### src/rtl/ir_command_receiver_pkg.sv
// Shared definitions for the IR command link: FSM states, SIRC timing constants and
// command field layout. The transmitter side uses the same constants.
package ir_command_receiver_pkg;

  localparam bit IR_ACTIVE_LOW = 1'b1;

  // Timing in 25 MHz clock cycles.
  localparam int START_MIN     = 50000;
  localparam int START_MAX     = 70000;
  localparam int BIT_MIN       = 10000;
  localparam int BIT_THRESHOLD = 22500;
  localparam int BIT_MAX       = 37500;
  localparam int GAP_TIMEOUT   = 25000;

  localparam int CNT_W      = 20;
  localparam int CMD_W      = 12;
  localparam int FRAME_BITS = 12;
  localparam int ANGLE_MSB  = 11;
  localparam int ANGLE_LSB  = 7;
  localparam int DIST_MSB   = 6;

  typedef logic [CNT_W:0] width_t;

  typedef enum logic [2:0] {
    ST_IDLE  = 3'd0,
    ST_START = 3'd1,
    ST_SPACE = 3'd2,
    ST_BIT   = 3'd3,
    ST_DONE  = 3'd4,
    ST_ERROR = 3'd5
  } state_e;

endpackage

### src/rtl/ir_command_receiver_if.sv
// Command handshake between the IR receiver (master) and the motor signal stream (slave).
interface ir_command_receiver_if;
  import ir_command_receiver_pkg::*;

  logic             move_done;
  logic [CMD_W-1:0] command;
  logic             command_ready;
  logic             busy;

  modport master (input move_done, output command, command_ready, busy);
  modport slave  (output move_done, input command, command_ready, busy);

endinterface

### src/rtl/ir_command_receiver_sync.sv
// Brings the asynchronous IR detector output into the clock domain, converts it to
// "mark" polarity and produces single-cycle rise/fall pulses on the mark signal.
module ir_command_receiver_sync #(
  parameter bit ACTIVE_LOW = 1'b1
) (
  input  logic clock_i,
  input  logic reset_i,
  input  logic ir_i,
  output logic mark_o,
  output logic rise_o,
  output logic fall_o
);

  logic sync1_q, sync2_q, markPrev_q;

  // Flops reset to the idle (no carrier) level so leaving reset never looks like an edge.
  always_ff @(posedge clock_i) begin
    if (reset_i) begin
      sync1_q    <= ACTIVE_LOW;
      sync2_q    <= ACTIVE_LOW;
      markPrev_q <= 1'b0;
    end else begin
      sync1_q    <= ir_i;
      sync2_q    <= sync1_q;
      markPrev_q <= mark_o;
    end
  end

  assign mark_o = sync2_q ^ ACTIVE_LOW;
  assign rise_o = mark_o & ~markPrev_q;
  assign fall_o = ~mark_o & markPrev_q;

endmodule

### src/rtl/ir_command_receiver.sv
// IR command receiver: decodes 12-bit SIRC-style frames (LSB first) into move commands
// and holds off new commands until the motor stage reports move_done.
module ir_command_receiver
  import ir_command_receiver_pkg::*;
#(
  parameter bit IR_ACTIVE_LOW_CFG = IR_ACTIVE_LOW,
  parameter int START_MIN_CYC     = START_MIN,
  parameter int START_MAX_CYC     = START_MAX,
  parameter int BIT_MIN_CYC       = BIT_MIN,
  parameter int BIT_THRESHOLD_CYC = BIT_THRESHOLD,
  parameter int BIT_MAX_CYC       = BIT_MAX,
  parameter int GAP_TIMEOUT_CYC   = GAP_TIMEOUT
) (
  input  logic                  clock_i,
  input  logic                  reset_i,
  input  logic                  ir_in_i,
  ir_command_receiver_if.master cmd_if,
  output logic                  frame_error_o,
  output logic [2:0]            state_o
);

  localparam width_t START_MIN_W = width_t'(START_MIN_CYC);
  localparam width_t START_MAX_W = width_t'(START_MAX_CYC);
  localparam width_t BIT_MIN_W   = width_t'(BIT_MIN_CYC);
  localparam width_t BIT_THR_W   = width_t'(BIT_THRESHOLD_CYC);
  localparam width_t BIT_MAX_W   = width_t'(BIT_MAX_CYC);
  localparam width_t GAP_W       = width_t'(GAP_TIMEOUT_CYC);

  logic             mark, markRise, markFall;
  state_e           state_q, state_d;
  logic [CNT_W-1:0] widthCnt_q;
  width_t           width;
  logic [CMD_W-1:0] shift_q, shift_d, command_q, command_d;
  logic [3:0]       bitCnt_q, bitCnt_d;
  logic             ready_q, ready_d, busy_q, busy_d, frameError_q, frameError_d;

  ir_command_receiver_sync #(.ACTIVE_LOW(IR_ACTIVE_LOW_CFG)) u_sync (
    .clock_i(clock_i),
    .reset_i(reset_i),
    .ir_i   (ir_in_i),
    .mark_o (mark),
    .rise_o (markRise),
    .fall_o (markFall)
  );

  // On an edge cycle, width is exactly the length of the level that just ended.
  assign width = width_t'(widthCnt_q) + width_t'(1);

  always_ff @(posedge clock_i) begin
    if (reset_i) begin
      widthCnt_q <= '0;
    end else if (markRise || markFall) begin
      widthCnt_q <= '0;
    end else if (widthCnt_q != '1) begin
      widthCnt_q <= widthCnt_q + CNT_W'(1);
    end
  end

  always_ff @(posedge clock_i) begin
    if (reset_i) begin
      state_q      <= ST_IDLE;
      shift_q      <= '0;
      bitCnt_q     <= '0;
      command_q    <= '0;
      ready_q      <= 1'b0;
      busy_q       <= 1'b0;
      frameError_q <= 1'b0;
    end else begin
      state_q      <= state_d;
      shift_q      <= shift_d;
      bitCnt_q     <= bitCnt_d;
      command_q    <= command_d;
      ready_q      <= ready_d;
      busy_q       <= busy_d;
      frameError_q <= frameError_d;
    end
  end

  always_comb begin
    state_d   = state_q;
    shift_d   = shift_q;
    bitCnt_d  = bitCnt_q;
    command_d = command_q;
    ready_d   = 1'b0;
    busy_d    = busy_q;
    if (cmd_if.move_done) busy_d = 1'b0;

    unique case (state_q)
      ST_IDLE: begin
        if (markRise) state_d = ST_START;
      end
      ST_START: begin
        if (markFall) begin
          if (width >= START_MIN_W && width <= START_MAX_W) begin
            state_d  = ST_SPACE;
            bitCnt_d = '0;
          end else begin
            state_d = ST_ERROR;
          end
        end else if (mark && width > START_MAX_W) begin
          state_d = ST_ERROR;
        end
      end
      ST_SPACE: begin
        if (markRise) state_d = ST_BIT;
        else if (width >= GAP_W) state_d = ST_ERROR;
      end
      ST_BIT: begin
        if (markFall) begin
          if (width < BIT_MIN_W || width > BIT_MAX_W) begin
            state_d = ST_ERROR;
          end else begin
            shift_d[bitCnt_q] = (width >= BIT_THR_W);
            bitCnt_d          = bitCnt_q + 4'd1;
            state_d           = (bitCnt_q == 4'(FRAME_BITS - 1)) ? ST_DONE : ST_SPACE;
          end
        end else if (mark && width > BIT_MAX_W) begin
          state_d = ST_ERROR;
        end
      end
      ST_DONE: begin
        // A move_done arriving in this very cycle frees the slot for the new command.
        if (!busy_q || cmd_if.move_done) begin
          command_d = {shift_q[ANGLE_MSB:ANGLE_LSB], shift_q[DIST_MSB:0]};
          ready_d   = 1'b1;
          busy_d    = 1'b1;
        end
        state_d = markRise ? ST_START : ST_IDLE;
      end
      ST_ERROR: begin
        if (!mark && !markFall && width >= GAP_W) state_d = ST_IDLE;
      end
      default: state_d = ST_IDLE;
    endcase

    frameError_d = (state_d == ST_ERROR) && (state_q != ST_ERROR);
  end

  assign cmd_if.command       = command_q;
  assign cmd_if.command_ready = ready_q;
  assign cmd_if.busy          = busy_q;
  assign frame_error_o        = frameError_q;
  assign state_o              = state_q;

endmodule

### src/flat_wrapper.sv
// flat-port wrapper written by rule: the top's interface ports become plain ports
module ir_command_receiver_flat import ir_command_receiver_pkg::*;
#(
  parameter bit IR_ACTIVE_LOW_CFG = IR_ACTIVE_LOW,
  parameter int START_MIN_CYC     = START_MIN,
  parameter int START_MAX_CYC     = START_MAX,
  parameter int BIT_MIN_CYC       = BIT_MIN,
  parameter int BIT_THRESHOLD_CYC = BIT_THRESHOLD,
  parameter int BIT_MAX_CYC       = BIT_MAX,
  parameter int GAP_TIMEOUT_CYC   = GAP_TIMEOUT
)
  (clock_i, reset_i, ir_in_i, frame_error_o, state_o, cmd_if_move_done, cmd_if_command, cmd_if_command_ready, cmd_if_busy);
  ir_command_receiver_if cmd_if_i ();
  input  logic clock_i;
  input  logic reset_i;
  input  logic ir_in_i;
  output logic frame_error_o;
  output logic [2:0] state_o;
  input wire logic [$bits(cmd_if_i.move_done)-1:0] cmd_if_move_done;
  output wire logic [$bits(cmd_if_i.command)-1:0] cmd_if_command;
  output wire logic [$bits(cmd_if_i.command_ready)-1:0] cmd_if_command_ready;
  output wire logic [$bits(cmd_if_i.busy)-1:0] cmd_if_busy;
  assign cmd_if_i.move_done = cmd_if_move_done;
  assign cmd_if_command = cmd_if_i.command;
  assign cmd_if_command_ready = cmd_if_i.command_ready;
  assign cmd_if_busy = cmd_if_i.busy;
  ir_command_receiver #(.IR_ACTIVE_LOW_CFG(IR_ACTIVE_LOW_CFG), .START_MIN_CYC(START_MIN_CYC), .START_MAX_CYC(START_MAX_CYC), .BIT_MIN_CYC(BIT_MIN_CYC), .BIT_THRESHOLD_CYC(BIT_THRESHOLD_CYC), .BIT_MAX_CYC(BIT_MAX_CYC), .GAP_TIMEOUT_CYC(GAP_TIMEOUT_CYC)) u_core (.clock_i(clock_i), .reset_i(reset_i), .ir_in_i(ir_in_i), .cmd_if(cmd_if_i), .frame_error_o(frame_error_o), .state_o(state_o));
endmodule
### config.mk
export PLATFORM = asap7
export DESIGN_NAME = ir_command_receiver_flat
export DESIGN_NICKNAME = d
export VERILOG_FILES = /design/src/rtl/ir_command_receiver_pkg.sv /design/src/rtl/ir_command_receiver_if.sv /design/src/rtl/ir_command_receiver_sync.sv /design/src/rtl/ir_command_receiver.sv /design/src/flat_wrapper.sv
export SDC_FILE = /design/constraint.sdc
export NUM_CORES = 1
export LEC_CHECK = 0
export CAP_MARGIN = 20
export CELL_PAD_IN_SITES_DETAIL_PLACEMENT = 1
export CELL_PAD_IN_SITES_GLOBAL_PLACEMENT = 1
export CORE_MARGIN = 1
export CORE_UTILIZATION = 35
export CORNER = TC
export CTS_BUF_LIST = BUFx8_ASAP7_75t_R
export DETAILED_ROUTE_END_ITERATION = 16
export DONT_BUFFER_PORTS = 1
export GPL_ROUTABILITY_DRIVEN = 0
export PLACE_DENSITY_LB_ADDON = 0.1
export SLEW_MARGIN = 20
export SYNTH_ARGS = -nofsm -noshare
export SYNTH_HDL_FRONTEND = slang
export SYNTH_SLANG_ARGS = --single-unit
### constraint.sdc
# times in ps, capacitances in fF
create_clock -name clock_i -period 479 [get_ports clock_i]
set_input_delay 71.85 -clock clock_i [delete_from_list [all_inputs] [get_ports clock_i]]
set_output_delay 71.85 -clock clock_i [all_outputs]
set_load 1 [all_outputs]
==> results.json, run 1 <==
{
  "status": "finished clean",
  "slew_viol_final": 0,
  "area_delta_synth_final_pct": 7.22,
  "clock-skew-final_ps": 2.99,
  "finalWirelength_mm": 1.07,
  "required_ps": 526,
  "postLayoutCoreUtil": 0.388,
  "multi_input_area_sq_um": 31.6,
  "numPortBuffers": 0,
  "die_w_microns": 14.2,
  "rsz0062_at_grt": "false",
  "synth_comb_area_leader": "compound AO/OA/AOI/OAI gates",
  "fmax_mhz": 2230,
  "setup-tns-final_ps": 0,
  "grt_pass1_vias": 3468,
  "clk_latency_ps": 54,
  "vdd_drop_max_mv": 1.29,
  "synth_top_area_frac": 0.318,
  "cts_root_buffer": "BUFx8",
  "holdBufCountCts": 0,
  "place_area_sq_um": 53.9,
  "crit_type": "reg -> reg",
  "synth-compound-area-share": 0.290,
  "postSynthCellCount": 406,
  "grt_max_degree": 28,
  "nets": 410,
  "p_leak_nw": 54.0,
  "start_util": 0.362,
  "fin_total_pwr_uw": 285,
  "yosysMostFrequentCell": "DFFHQNx1",
  "diodes": 0,
  "hold_start": "reset_i",
  "synthFlopType": "DFFHQNx1",
  "placedCellCount": 483,
  "maxCapViolCount": 0,
  "post-cts-setup-buffer-count": 0,
  "vias": 3543,
  "dieArea_sq_um": 202,
  "synth_simple_gate_area_share": 0.287,
  "cts_resized": 0,
  "fin_cells": 499,
  "synth_warnings": 1,
  "setup_slack_ps": 30.8,
  "arrival_ps": 495,
  "yosys.area_share.adder": 0,
  "layout-drive-gt1-share": 0.353,
  "synth_area_sq_um": 52.3,
  "synth_commonest_cells": "DFFHQNx1, INVx1, OA21x2",
  "cts_buffers": 9,
  "fp.coreArea_sq_um": 144,
  "hold_ws_ps": 12.4,
  "hold_violations": 0,
  "grt_pass1_wl_mm": 1.72,
  "detail_route.wl_per_cell_microns": 2.14,
  "design_area_sq_um": 56.1,
  "path_clk_slew_ps": 15,
  "critPathLaunch": "u_core.widthCnt_q[10]$_SDFFE_PP0P_",
  "period_minus_slack_ps": 448,
  "io_pins": 22,
  "seq_area_frac_synth": 0.318,
  "synth_area_per_cell_sq_um": 0.129,
  "hold_path_class": "in -> reg",
  "firstDrtPassIters": 3,
  "drtIter0Drc": 80,
  "overflow": 0,
  "relSlewSlack": 0.722,
  "cts_tree": "built",
  "r2r_start": "u_core.widthCnt_q[10]$_SDFFE_PP0P_",
  "grt_use_total": 0.0681,
  "avgViaCountPerCell": 7.10,
  "synth_area_leaders": "DFFHQNx1, OA21x2, OA211x2",
  "setup_viol": 0,
  "tightest_slew_ps": 89.0,
  "clock_sinks": 57,
  "htree_levels": 3,
  "period_share": 0.936,
  "dpl.hpwl_microns": 796,
  "drc": 0,
  "rows": 44,
  "regArea_sq_um": 16.6,
  "chipHeight_microns": 14.2,
  "synth.distinct_cells": 39,
  "synth-seq-cells": 57,
  "synth_xor_xnor_area_share": 0.0276,
  "startpoint_type": "flop",
  "max-clock-path-buffers": 2,
  "pwr_density_cell_nw_per_um2": 5080,
  "end_kind": "flop",
  "postRouteAntennaNets": 0,
  "pre_cts_ws_ps": 37.9,
  "fillers": 872,
  "ys_async_sr_fraction": 0,
  "post-synth-top-area-cell": "DFFHQNx1",
  "syn_nets": 410,
  "crit_fanout": 12
}
[cells in the final DEF (no fill, tap or decap), types with 10 or more instances in the layout]
cell / instances
BUFx8: 10
DFFHQNx1: 57
OR2x2: 15
OA21x2: 34
OA211x2: 22
AND3x1: 17
NOR2x1: 17
INVx1: 42
AND2x2: 18
OR3x1: 24
BUFx3: 15
OR4x1: 12
AO21x1: 15
NAND2x1: 22
[final cells by class]
type / instances / share of cell area
repair buffers: 15 / 0.0234
well taps: 88 / 0.0458
flip-flops and latches: 57 / 0.296
inverters: 41 / 0.0320
clock inverters: 6 / 0.00728
clock buffers: 10 / 0.0312
multi-input cells: 282 / 0.564
[metal layers]
metal	global-route usage	up-vias	routed length (microns)
M1	-	1468	-
M2	0.150	1971	463
M3	0.139	82	532
M4	0.0150	22	40
M5	0.0259	0	29
M6	0	0	0
M7	0	-	0
[cell families after synthesis]
| group | Yosys count |
|---|---|
| AO/OA/AOI/OAI | 118 |
| XOR/XNOR | 9 |
| buffers and inverters | 67 |
| flip-flops | 57 |
| AND/OR/NAND/NOR | 155 |
[registers in the layout, summed over array words and instances (netlist names)]
signal	count
u_core.bitCnt_q	4
u_core.cmd_if.busy	1
u_core.cmd_if.command	12
u_core.cmd_if.command_ready	1
u_core.frame_error_o	1
u_core.shift_q	12
u_core.state_o	3
u_core.u_sync.markPrev_q	1
u_core.u_sync.sync1_q	1
u_core.u_sync.sync2_q	1
u_core.widthCnt_q	20
[critical path, cell delays in order (launching register included)]
cell and delay, ps:
DFFHQNx1 69, OR4x2 62, OR4x1 56, OA211x2 48, OA211x2 48, AO21x1 27, AO21x2 43, OR5x1 49
OA211x2 36
[final timing paths]
| path | to | slack (ps) | cells past startpoint |
|---|---|---|---|
| max | u_core.shift_q[2]$_SDFFE_PP0P_ | 31 | 8 |
| min | u_core.state_o[1]$_SDFF_PP0_ | 12 | 1 |
| max reg2reg | u_core.shift_q[2]$_SDFFE_PP0P_ | 31 | 8 |
| min reg2reg | u_core.u_sync.sync2_q$_SDFF_PP1_ | 46 | 1 |
[power breakdown]
group          internal [mW]  switching (mW)
combinational        0.00304         0.00468
clock                 0.0746          0.0590
sequential             0.143        0.000833
total                  0.220          0.0645
Note: power is estimated with default switching activity, not from simulation.
==> run 2, diff against run 1 <==
--- a/config.mk
+++ b/config.mk
@@ -16,6 +16,7 @@
 export DONT_BUFFER_PORTS = 1
 export GPL_ROUTABILITY_DRIVEN = 0
 export PLACE_DENSITY_LB_ADDON = 0.1
+export RECOVER_POWER = 25
 export SLEW_MARGIN = 20
 export SYNTH_ARGS = -nofsm -noshare
 export SYNTH_HDL_FRONTEND = slang
==> results.json, run 2 (synthesized netlist as in run 1, its figures left out) <==
{
  "status": "finished clean",
  "crit_type": "reg -> reg",
  "hold_violations": 0,
  "crit_fanout": 12,
  "setup_viol": 0,
  "hold-path-endpoint": "u_core.state_o[1]$_SDFF_PP0_",
  "tightest_slew_ps": 96.3,
  "drtIter0Drc": 75,
  "crit_buf_inv": 0,
  "clock-skew-final_ps": 2.99,
  "pwr_density_cell_nw_per_um2": 5080,
  "vias": 3547,
  "design_area_sq_um": 56.0,
  "chipHeight_microns": 14.2,
  "max-clock-path-buffers": 2,
  "die_w_microns": 14.2,
  "p_leak_nw": 54.0,
  "hold_start": "reset_i",
  "period_minus_slack_ps": 448,
  "maxCapViolCount": 0,
  "largest_reg_flops": 20,
  "reg2reg_depth": 8,
  "grt_max_degree": 28,
  "final_common_cell": "DFFHQNx1",
  "required_ps": 526,
  "cp_common_cell": "OA211x2",
  "relSlewSlack": 0.699,
  "startpoint_type": "flop",
  "wl_m2_microns": 463,
  "clock_sinks": 57,
  "clk_latency_ps": 54,
  "avgViaCountPerCell": 7.11,
  "cts_root_buffer": "BUFx8",
  "cts_tree": "built",
  "setup-tns-final_ps": 0,
  "period_share": 0.936,
  "firstDrtPassIters": 3,
  "io_pins": 22,
  "diodes": 0,
  "post-cts-setup-buffer-count": 0,
  "grt_use_total": 0.0681,
  "r2r-end": "u_core.shift_q[2]$_SDFFE_PP0P_",
  "cts_resized": 0,
  "vdd_drop_max_mv": 1.29,
  "numPortBuffers": 0,
  "hold_ws_ps": 12.3,
  "grt_pass1_wl_mm": 1.72,
  "nets": 410,
  "dpl.hpwl_microns": 796,
  "slowest_delay_ps": 69,
  "grt_pass1_vias": 3468,
  "wl_m3_microns": 532,
  "arrival_ps": 495,
  "detail_route.wl_per_cell_microns": 2.14,
  "end_kind": "flop",
  "cts_buffers": 9,
  "largest_register": "u_core.widthCnt_q",
  "dieArea_sq_um": 202,
  "finalWirelength_mm": 1.07,
  "drc": 0,
  "fmax_mhz": 2230,
  "rsz0062_at_grt": "false",
  "final_cell_mix": "DFFHQNx1, INVx1, OA21x2",
  "fin_total_pwr_uw": 285,
  "rows": 44,
  "slowest_stage": "DFFHQNx1",
  "place_area_sq_um": 53.9,
  "r2r_start": "u_core.widthCnt_q[10]$_SDFFE_PP0P_",
  "crit_chain": "OR4x2 > OR4x1 > OA211x2 > OA211x2 > AO21x1 > AO21x2 > OR5x1 > OA211x2",
  "slew_viol_final": 0,
  "holdPathStages": 1,
  "holdBufCountCts": 0,
  "overflow": 0,
  "path_clk_slew_ps": 15,
  "layout-drive-gt1-share": 0.353,
  "postLayoutCoreUtil": 0.388,
  "fp.coreArea_sq_um": 144,
  "postRouteAntennaNets": 0,
  "area_delta_synth_final_pct": 7.19,
  "hold_path_class": "in -> reg",
  "cp_top_family": "compound AO/OA/AOI/OAI gates",
  "r2r_slack_ps": 31,
  "m4_length_microns": 41,
  "htree_levels": 3,
  "start_util": 0.362
}
-- run 2: changes by cell type in the layout (fill, tap and decap cells not counted) --
cell   before  now
BUFx2       0    1
BUFx3      15   14
-- run 2: metal layers --
metal | global-route usage | vias to the layer above | part of all wire
M1 | - | 1468 | -
M2 | 0.150 | 1973 | 0.43
M3 | 0.139 | 84 | 0.50
M4 | 0.0150 | 22 | 0.038
M5 | 0.0259 | 0 | 0.027
M6 | 0 | 0 | 0
M7 | 0 | - | 0
-- run 2: worst max-delay path by stage --
stage                                             from                               to  slack, ps  cells after the start
finish              u_core.widthCnt_q[10]$_SDFFE_PP0P_   u_core.shift_q[2]$_SDFFE_PP0P_         31                      8
global route        u_core.widthCnt_q[10]$_SDFFE_PP0P_   u_core.shift_q[2]$_SDFFE_PP0P_         21                      8
CTS                 u_core.widthCnt_q[10]$_SDFFE_PP0P_   u_core.shift_q[2]$_SDFFE_PP0P_         33                      8
detailed placement  u_core.widthCnt_q[10]$_SDFFE_PP0P_   u_core.shift_q[2]$_SDFFE_PP0P_         38                      8
global placement    u_core.widthCnt_q[10]$_SDFFE_PP0P_   u_core.shift_q[6]$_SDFFE_PP0P_         46                      8
floorplan            u_core.widthCnt_q[6]$_SDFFE_PP0P_  u_core.frame_error_o$_SDFF_PP0_         44                     12
-- run 2: metrics by stage --
step,setup WS (ps),instances
floorplan,43.5,406
global placement,46.0,483
detailed placement,37.9,483
CTS,32.9,499
global route,20.7,499
finish,30.6,499
-- run 2: area by class of cell --
cell class	count	area [sq um]
clock buffers	10	1.75
inverters	41	1.79
repair buffers	15	1.30
well taps	88	2.57
clock inverters	6	0.408
fillers	870	88.3
flip-flops and latches	57	16.6
multi-input cells	282	31.6
-- run 2: power by group --
part / total (mW) / internal [mW] / switching [mW]
logic: 0.00770 / 0.00299 / 0.00468
clock network: 0.134 / 0.0746 / 0.0590
registers: 0.144 / 0.143 / 0.000833
total: 0.285 / 0.220 / 0.0645
==> run 3, diff against run 2 <==
==> constraint.sdc (replaced) <==
# times in ps, capacitances in fF
create_clock -name clock_i -period 470 [get_ports clock_i]
set_input_delay 70.5 -clock clock_i [delete_from_list [all_inputs] [get_ports clock_i]]
set_output_delay 70.5 -clock clock_i [all_outputs]
set_load 1 [all_outputs]
==> results.json, run 3 (synthesized netlist as in run 1, its figures left out) <==
{
  "status": "finished clean",
  "fmax_mhz": 2280,
  "diodes": 0,
  "cts_root_buffer": "BUFx8",
  "p_seq_frac": 0.515,
  "switching_share": 0.232,
  "setup-tns-final_ps": 0,
  "relSlewSlack": 0.692,
  "cts_resized": 0,
  "layout-drive-gt1-share": 0.354,
  "grt_max_degree": 28,
  "die_w_microns": 14.2,
  "grt_use_total": 0.0688,
  "pwr_density_cell_nw_per_um2": 5070,
  "hold_violations": 0,
  "hold_ws_ps": 11.2,
  "fillers": 850,
  "finalWirelength_mm": 1.09,
  "fp.coreArea_sq_um": 144,
  "r2r-end": "u_core.shift_q[6]$_SDFFE_PP0P_",
  "tightest_slew_ps": 98.4,
  "p_int_uw": 218,
  "power_switching_uw": 65.9,
  "vdd_drop_max_mv": 1.26,
  "startpoint_type": "flop",
  "hold_start": "reset_i",
  "cts_buffers": 9,
  "avgViaCountPerCell": 7.18,
  "chipHeight_microns": 14.2,
  "numPortBuffers": 0,
  "crit_type": "reg -> reg",
  "overflow": 0,
  "hold-path-endpoint": "u_core.state_o[1]$_SDFF_PP0_",
  "vias": 3591,
  "rows": 44,
  "reg2reg_depth": 8,
  "p_comb_frac": 0.029,
  "path_clk_slew_ps": 15,
  "arrival_ps": 486,
  "cts_tree": "built",
  "largest_register": "u_core.widthCnt_q",
  "slew_viol_final": 0,
  "crit_fanout": 12,
  "drc": 0,
  "largest_reg_flops": 20,
  "grt_pass1_wl_mm": 1.73,
  "holdBufCountCts": 0,
  "p_leak_nw": 53.9,
  "period_share": 0.935,
  "postRouteAntennaNets": 0,
  "nets": 411,
  "max-clock-path-buffers": 2,
  "clock_sinks": 57,
  "end_kind": "flop",
  "dieArea_sq_um": 202,
  "hold_path_class": "in -> reg",
  "io_pins": 22,
  "area_delta_synth_final_pct": 7.11,
  "firstDrtPassIters": 4,
  "period_minus_slack_ps": 439,
  "final_cell_mix": "DFFHQNx1, INVx1, OA21x2",
  "final_common_cell": "DFFHQNx1",
  "required_ps": 517,
  "r2r_start": "u_core.widthCnt_q[11]$_SDFFE_PP0P_",
  "holdPathStages": 1,
  "detail_route.wl_per_cell_microns": 2.18,
  "post-cts-setup-buffer-count": 0,
  "r2r_slack_ps": 31,
  "maxCapViolCount": 0,
  "drtIter0Drc": 98,
  "start_util": 0.362,
  "setup_viol": 0,
  "grt_pass1_vias": 3497,
  "dpl.hpwl_microns": 812,
  "htree_levels": 3,
  "clk_latency_ps": 53,
  "clock-skew-final_ps": 3.03,
  "rsz0062_at_grt": "false",
  "p_clk_frac": 0.456,
  "postLayoutCoreUtil": 0.388
}
[run 3: worst max-delay path by stage]
stage               slack, ps                          startpoint  cells after the start                              end
finish                     31  u_core.widthCnt_q[11]$_SDFFE_PP0P_                      8   u_core.shift_q[6]$_SDFFE_PP0P_
global route               19  u_core.widthCnt_q[11]$_SDFFE_PP0P_                      8   u_core.shift_q[2]$_SDFFE_PP0P_
CTS                        31  u_core.widthCnt_q[11]$_SDFFE_PP0P_                      8   u_core.shift_q[2]$_SDFFE_PP0P_
detailed placement         35  u_core.widthCnt_q[11]$_SDFFE_PP0P_                      8   u_core.shift_q[2]$_SDFFE_PP0P_
global placement           39  u_core.widthCnt_q[11]$_SDFFE_PP0P_                      8   u_core.shift_q[6]$_SDFFE_PP0P_
floorplan                  35   u_core.widthCnt_q[6]$_SDFFE_PP0P_                     12  u_core.frame_error_o$_SDFF_PP0_
[run 3: worst max-delay path, stage by stage, from the launching register on]
cell      delay, ps
DFFHQNx1         54
OR4x2            58
OR4x1            65
OA211x2          52
OA211x2          47
AO21x1           27
AO21x2           43
OR5x1            49
OA211x2          36
[run 3: routing by layer]
layer | wire length [microns] | GRT usage | up-vias | share of wire
M1 | - | - | 1470 | -
M2 | 446 | 0.144 | 2006 | 0.41
M3 | 567 | 0.148 | 89 | 0.52
M4 | 44 | 0.0148 | 26 | 0.040
M5 | 29 | 0.0247 | 0 | 0.027
M6 | 0 | 0 | 0 | 0
M7 | 0 | 0 | - | 0
[run 3: stage by stage]
step	instances	setup slack [ps]	area, sq um	total power [mW]
2_1_floorplan	406	34.5	52.3	0.158
3_3_place_gp	484	38.6	54.0	0.159
3_5_place_dp	484	34.8	54.0	0.159
4_1_cts	500	31.3	56.0	0.286
5_1_grt	500	18.7	56.0	0.292
6_report	500	30.6	56.0	0.284
[run 3: layout make-up]
class | instances | area [sq um] | share of cell area
inverters | 41 | 1.79 | 0.0320
multi-input cells | 282 | 31.6 | 0.564
flip-flops and latches | 57 | 16.6 | 0.297
clock buffers | 9 | 1.57 | 0.0281
repair buffers | 16 | 1.39 | 0.0247
clock inverters | 7 | 0.452 | 0.00807
well taps | 88 | 2.57 | 0.0458
[run 3: power by group through the flow]
stage	clock network [mW]	registers (mW)	logic [mW]
after floorplan	0	0.151	0.00793
after global placement	0	0.151	0.00823
after detailed placement	0	0.151	0.00827
after CTS	0.132	0.146	0.00828
after global routing	0.138	0.146	0.00872
final	0.129	0.146	0.00813
